[src/rtl/mem_load_sequencer_if.sv]
// Byte-source handshake and shared-bus lane of the program loader.
// master: the loader (drives the bus lane, accepts bytes).
// slave:  the surroundings (byte source, MAR/RAM bus consumers).
interface mem_load_sequencer_if #(
    parameter int DATA_WIDTH = 8
) ();
    logic                  byte_valid;
    logic [DATA_WIDTH-1:0] byte_data;
    logic                  byte_ready;
    logic                  bus_oe;
    logic [DATA_WIDTH-1:0] bus_out;
    logic                  mar_load;
    logic                  ram_load;

    modport master (
        input  byte_valid, byte_data,
        output byte_ready, bus_oe, bus_out, mar_load, ram_load
    );

    modport slave (
        output byte_valid, byte_data,
        input  byte_ready, bus_oe, bus_out, mar_load, ram_load
    );
endinterface

[src/rtl/mem_load_sequencer.sv]
// Program loader: halts the CPU at an instruction boundary, takes the bus and
// writes a byte stream into RAM (address into MAR, then data into RAM), then
// clears the PC and releases the bus. All outputs decode from registered state.
module mem_load_sequencer #(
    parameter int ADDR_WIDTH = 4,
    parameter int DATA_WIDTH = 8,
    parameter int TIMEOUT    = 255
) (
    input  logic                  clk,
    input  logic                  rst,
    input  logic                  start_i,
    input  logic [ADDR_WIDTH:0]   length_i,
    input  logic                  abort_i,
    input  logic                  cpu_at_fetch_i,
    mem_load_sequencer_if.master  bus,
    output logic                  cpu_hold_o,
    output logic                  pc_clear_o,
    output logic                  busy_o,
    output logic                  done_o,
    output logic                  error_o
);
    localparam logic [2:0] S_IDLE       = 3'd0;
    localparam logic [2:0] S_HOLD       = 3'd1;
    localparam logic [2:0] S_WAIT_BYTE  = 3'd2;
    localparam logic [2:0] S_DRIVE_ADDR = 3'd3;
    localparam logic [2:0] S_DRIVE_DATA = 3'd4;
    localparam logic [2:0] S_FINISH     = 3'd5;
    localparam logic [2:0] S_ERROR      = 3'd6;

    localparam int              TO_W     = (TIMEOUT < 2) ? 1 : $clog2(TIMEOUT + 1);
    localparam logic [TO_W-1:0] TO_LIMIT = TO_W'(TIMEOUT);
    localparam logic [ADDR_WIDTH:0] FULL_LEN = {1'b1, {ADDR_WIDTH{1'b0}}};

    logic [2:0]            state_q, state_d;
    logic [ADDR_WIDTH:0]   len_q, len_d;
    logic [ADDR_WIDTH:0]   count_q, count_d;
    logic [ADDR_WIDTH-1:0] addr_q, addr_d;
    logic [TO_W-1:0]       to_q, to_d;
    logic [DATA_WIDTH-1:0] data_q, data_d;

    // A zero length means a full RAM image; oversize lengths saturate to it.
    function automatic logic [ADDR_WIDTH:0] clamp_len(input logic [ADDR_WIDTH:0] len);
        if (len == '0 || len > FULL_LEN) begin
            return FULL_LEN;
        end
        return len;
    endfunction

    // Next-state logic; abort overrides every transition.
    always_comb begin
        state_d = state_q;
        len_d   = len_q;
        count_d = count_q;
        addr_d  = addr_q;
        to_d    = to_q;
        data_d  = data_q;
        case (state_q)
            S_IDLE, S_ERROR: begin
                if (start_i) begin
                    len_d   = clamp_len(length_i);
                    addr_d  = '0;
                    count_d = '0;
                    to_d    = '0;
                    state_d = S_HOLD;
                end
            end
            S_HOLD: begin
                if (cpu_at_fetch_i) begin
                    state_d = S_WAIT_BYTE;
                end
            end
            S_WAIT_BYTE: begin
                if (bus.byte_valid) begin
                    data_d  = bus.byte_data;
                    to_d    = '0;
                    state_d = S_DRIVE_ADDR;
                end else begin
                    to_d = to_q + TO_W'(1);
                    if (to_d == TO_LIMIT) begin
                        state_d = S_ERROR;
                    end
                end
            end
            S_DRIVE_ADDR: begin
                state_d = S_DRIVE_DATA;
            end
            S_DRIVE_DATA: begin
                if (count_q == len_q - (ADDR_WIDTH+1)'(1)) begin
                    state_d = S_FINISH;
                end else begin
                    addr_d  = addr_q + ADDR_WIDTH'(1);
                    count_d = count_q + (ADDR_WIDTH+1)'(1);
                    state_d = S_WAIT_BYTE;
                end
            end
            S_FINISH: begin
                state_d = S_IDLE;
            end
            default: begin
                state_d = S_IDLE;
            end
        endcase
        if (abort_i) begin
            state_d = S_IDLE;
        end
    end

    // Control state with synchronous reset.
    always_ff @(posedge clk) begin
        if (rst) begin
            state_q <= S_IDLE;
            len_q   <= '0;
            count_q <= '0;
            addr_q  <= '0;
            to_q    <= '0;
        end else begin
            state_q <= state_d;
            len_q   <= len_d;
            count_q <= count_d;
            addr_q  <= addr_d;
            to_q    <= to_d;
        end
    end

    // Byte holding register; never reaches the bus outside DRIVE_DATA, so no reset.
    always_ff @(posedge clk) begin
        data_q <= data_d;
    end

    assign bus.byte_ready = (state_q == S_WAIT_BYTE);
    assign bus.bus_oe     = (state_q == S_DRIVE_ADDR) || (state_q == S_DRIVE_DATA);
    assign bus.mar_load   = (state_q == S_DRIVE_ADDR);
    assign bus.ram_load   = (state_q == S_DRIVE_DATA);
    assign pc_clear_o     = (state_q == S_FINISH);
    assign done_o         = (state_q == S_FINISH);
    assign error_o        = (state_q == S_ERROR);
    assign busy_o         = (state_q != S_IDLE) && (state_q != S_ERROR);
    assign cpu_hold_o     = busy_o;

    // Bus lane data: address in DRIVE_ADDR, latched byte in DRIVE_DATA, else 0.
    always_comb begin
        bus.bus_out = '0;
        if (state_q == S_DRIVE_ADDR) begin
            bus.bus_out = DATA_WIDTH'(addr_q);
        end else if (state_q == S_DRIVE_DATA) begin
            bus.bus_out = data_q;
        end
    end
endmodule

[src/flat_wrapper.sv]
// flat-port wrapper written by rule: the top's interface ports become plain ports
module mem_load_sequencer_flat 
#(
    parameter int ADDR_WIDTH = 4,
    parameter int DATA_WIDTH = 8,
    parameter int TIMEOUT    = 255
)
  (clk, rst, start_i, length_i, abort_i, cpu_at_fetch_i, cpu_hold_o, pc_clear_o, busy_o, done_o, error_o, bus_byte_valid, bus_byte_data, bus_byte_ready, bus_bus_oe, bus_bus_out, bus_mar_load, bus_ram_load);
  mem_load_sequencer_if #(.DATA_WIDTH(DATA_WIDTH)) bus_i ();
  input  logic clk;
  input  logic rst;
  input  logic start_i;
  input  logic [ADDR_WIDTH:0] length_i;
  input  logic abort_i;
  input  logic cpu_at_fetch_i;
  output logic cpu_hold_o;
  output logic pc_clear_o;
  output logic busy_o;
  output logic done_o;
  output logic error_o;
  input wire logic [$bits(bus_i.byte_valid)-1:0] bus_byte_valid;
  input wire logic [$bits(bus_i.byte_data)-1:0] bus_byte_data;
  output wire logic [$bits(bus_i.byte_ready)-1:0] bus_byte_ready;
  output wire logic [$bits(bus_i.bus_oe)-1:0] bus_bus_oe;
  output wire logic [$bits(bus_i.bus_out)-1:0] bus_bus_out;
  output wire logic [$bits(bus_i.mar_load)-1:0] bus_mar_load;
  output wire logic [$bits(bus_i.ram_load)-1:0] bus_ram_load;
  assign bus_i.byte_valid = bus_byte_valid;
  assign bus_i.byte_data = bus_byte_data;
  assign bus_byte_ready = bus_i.byte_ready;
  assign bus_bus_oe = bus_i.bus_oe;
  assign bus_bus_out = bus_i.bus_out;
  assign bus_mar_load = bus_i.mar_load;
  assign bus_ram_load = bus_i.ram_load;
  mem_load_sequencer #(.ADDR_WIDTH(ADDR_WIDTH), .DATA_WIDTH(DATA_WIDTH), .TIMEOUT(TIMEOUT)) u_core (.clk(clk), .rst(rst), .start_i(start_i), .length_i(length_i), .abort_i(abort_i), .cpu_at_fetch_i(cpu_at_fetch_i), .bus(bus_i), .cpu_hold_o(cpu_hold_o), .pc_clear_o(pc_clear_o), .busy_o(busy_o), .done_o(done_o), .error_o(error_o));
endmodule
[config.mk]
export PLATFORM = ihp-sg13g2
export DESIGN_NAME = mem_load_sequencer_flat
export DESIGN_NICKNAME = d
export VERILOG_FILES = /design/src/rtl/mem_load_sequencer_if.sv /design/src/rtl/mem_load_sequencer.sv /design/src/flat_wrapper.sv
export SDC_FILE = /design/constraint.sdc
export NUM_CORES = 1
export LEC_CHECK = 0
export BUFFER_PORTS_ARGS = -buffer_cell sg13g2_buf_2
export CELL_PAD_IN_SITES_DETAIL_PLACEMENT = 2
export CELL_PAD_IN_SITES_GLOBAL_PLACEMENT = 2
export CORE_ASPECT_RATIO = 0.5
export CORE_MARGIN = 20
export CORE_UTILIZATION = 30
export CTS_CLUSTER_DIAMETER = 60
export DETAILED_ROUTE_END_ITERATION = 8
export MAX_ROUTING_LAYER = Metal4
export PLACE_DENSITY = 0.79
export SYNTH_ARGS = -nofsm -noshare
export SYNTH_HDL_FRONTEND = slang
export SYNTH_SLANG_ARGS = --single-unit
[constraint.sdc]
create_clock -name clk -period 2.5 [get_ports clk]
set_clock_uncertainty 0.05 [all_clocks]
set_input_delay 0.25 -clock clk [delete_from_list [all_inputs] [get_ports clk]]
set_output_delay 0.25 -clock clk [all_outputs]
set_load 0.02 [all_outputs]
==> flow_summary.ini <==
[status]
status = complete, no violations

[sta]
fin_crit_sh_pct = 64.9
hold_viol = 0
drv_fanout = 0
slew_violations = 0
slew_headroom_pct = 86.0
min_period_ns = 1.62
fin_ws_ns = 0.877
setup_viol = 0
final.setup.tns_ns = 0
clock.fmax_mhz = 616
tightest_slew_ns = 0.352
rsz0062_at_grt = no
whs_ns = 0.198

[critical_path]
path_class = register to register
rr_worst_depth = 8
worstSetupEndpointType = register
worst_r2r_endpoint = u_core.count_q[0]$_SDFFE_PP0P_
start_kind = register
r2r_start = u_core.count_q[0]$_SDFFE_PP0P_
path_max_fanout = 8
required_ns = 2.49
r2r_setup_slack_ns = 0.88
cp.arrival_ns = 1.61

[floorplan]
ioPinCount = 36
die_h_um = 116
n_tap_cell = 0
fp-row-count = 19
dieArea_um2 = 22100
dieWidth_um = 191
initial_core_util_pct = 31.6
coreArea_um2 = 10800

[detailed_routing]
final_antenna_net_count = 0
finalWirelength_mm = 7.36
drt-initial-drc-count = 38
vias = 1610
vias_per_cell = 5.59
drc = 0
drtPass1Iterations = 4
avgRoutedWirePerCell_um = 25.6

[min_path]
min_to = u_core.to_q[6]$_SDFFE_PP0P_
hp-class = primary input to register
min_path_cells = 2
hold_start = rst

[clock_tree]
tritoncts = done
cts.sinks = 33
postCtsSetupRepairBufs = 0
clk_latency_ns = 0.17
cts_root_buffer = buf_8
cts_buffers = 9
clock_tree.htree_level_count = 3
clk_pin_slew_worst_paths_ns = 0.03
cts_resized = 0
cts.path.max_buffers = 2
ctsHoldBuffers = 0

[cells_and_area]
nets = 302
drive_gt1_share_pct = 17.7
fin_cells = 288
area_delta_synth_final_pct = 20.6
final_util_pct = 38.1
diodes = 0

[synthesis]
netlist_area_um2 = 3420
yosysSeqAreaShare_pct = 47.2
ys_ff_latch = 33
yosysWarnings = 1
synth_area_per_cell_um2 = 16.5
syn_inst = 208
synth_cell_types = 32

[global_routing]
grt_pass1_vias = 1771
grt_first_pass_wirelength_mm = 11.8
antenna_found_initial = 0
grt_max_degree = 9
grt_usage_pct = 6.59
overflow = 0

[placed_design]
place_ws_ns = 0.923
port_buffers = 35
placed_cells = 272
gp_congestion = 0.574
hpwl_mm = 5.84

[flow_run]
drv_cap = 0

[power_and_ir_drop]
vdd_drop_max_uv = 1380
p_leak_nw = 431
powerDensity_nw_per_um2 = 331
how the worst max path moves through the flow:
| stage | from | to | slack [ns] | depth (start not counted) |
|---|---|---|---|---|
| 2_1_floorplan | u_core.state_q[1]$_SDFFE_PP0P_ | u_core.state_q[0]$_SDFFE_PP0P_ | 1.28 | 8 |
| 3_3_place_gp | u_core.count_q[0]$_SDFFE_PP0P_ | u_core.count_q[0]$_SDFFE_PP0P_ | 0.97 | 8 |
| 3_5_place_dp | u_core.count_q[0]$_SDFFE_PP0P_ | u_core.count_q[0]$_SDFFE_PP0P_ | 0.92 | 8 |
| 4_1_cts | u_core.state_q[2]$_SDFFE_PP0P_ | bus_bus_out[0] | 0.87 | 7 |
| 5_1_grt | u_core.state_q[2]$_SDFFE_PP0P_ | bus_bus_out[0] | 0.76 | 7 |
| 6_report | u_core.count_q[0]$_SDFFE_PP0P_ | u_core.count_q[0]$_SDFFE_PP0P_ | 0.88 | 8 |
placed cells by master, fill, tap and decap left out, drive strengths merged, types with 6 or more instances in the layout:
cell and count:
nand2 11, o21ai 10, tiehi 33, nand3 8, buf 53, nor3 7
dfrbpq 33, and2 10, a21oi 20, mux2 8, nor2 16, nor4 6
nand2b 10, inv 18
critical path, stage by stage, from the launching register on:
cell and delay (ns):
dfrbpq_1 0.18, buf_1 0.17, inv_1 0.11, nor4_1 0.13, a221oi_1 0.14, o21ai_1 0.27, buf_1 0.22, nand3_1 0.11
a21oi_1 0.10
logic make-up after synthesis:
family / count (synthesis) / share of synthesized area [%]
other: 1 / 0.212
muxes: 8 / 4.24
buffers and inverters: 23 / 6.47
xor gates and xnor gates: 9 / 3.82
DFF: 33 / 47.2
and+or+nand+nor: 93 / 26.2
AOI/OAI and AO/OA: 41 / 11.9
metrics by stage:
step	power [mW]	instance area, um^2
after CTS	1.38	4130
final	1.37	4130
after floorplan	0.898	3660
after detailed placement	0.938	3880
after global placement	0.930	3880
after global routing	1.42	4130
registers in the layout (all words and copies together) (netlist names):
signal          count
u_core.addr_q       4
u_core.to_q         8
u_core.state_q      3
u_core.len_q        5
u_core.count_q      5
u_core.data_q       8
metal layers:
metal	up-vias	part of all wire [%]	wire length (um)	global-route usage, %
Metal5	-	0	0	-
Metal4	0	0.95	70	0
Metal3	6	38	2820	7.10
Metal2	733	61	4470	12.5
Metal1	871	-	-	-
synth_stat cells:
cell type,n,area share (%)
dfrbpq_1,33,47
a21oi_1,20,5.3
nor2_1,16,3.4
inv_1,11,1.7
nand2_1,11,2.3
and2_1,10,2.6
nand2b_1,10,2.6
o21ai_1,10,2.6
mux2_1,8,4.2
nand3_1,8,2.1
buf_1,6,1.3
nor3_1,6,1.6
nor4_1,6,1.9
a22oi_1,5,1.6
nand3b_1,5,1.9
or3_2,5,2.1
xor2_1,5,2.1
a21o_1,4,1.5
and3_1,4,1.5
buf_8,4,2.8
xnor2_1,4,1.7
nand4_1,3,0.95
a221oi_1,2,0.85
nor2b_1,2,0.53
or2_1,2,0.53
or4_1,2,0.85
and4_1,1,0.42
buf_2,1,0.26
buf_4,1,0.42
nor3_2,1,0.48
or2_2,1,0.32
tiehi,1,0.21
power breakdown:
part	internal, mW	switching (mW)
Clock	0.272	0.161
Combinational	0.0556	0.0656
Sequential	0.788	0.0224
Total	1.12	0.249
layout make-up:
| type | instances | area (um^2) |
|---|---|---|
| clock buffer | 9 | 212 |
| clock inverter | 7 | 38.1 |
| fill | 736 | 6700 |
| inverter | 11 | 59.9 |
| multi-input combinational | 151 | 1580 |
| sequential | 33 | 1620 |
| tie | 33 | 240 |
| timing repair buffer | 44 | 383 |
Power figures use the tool's default switching activity.
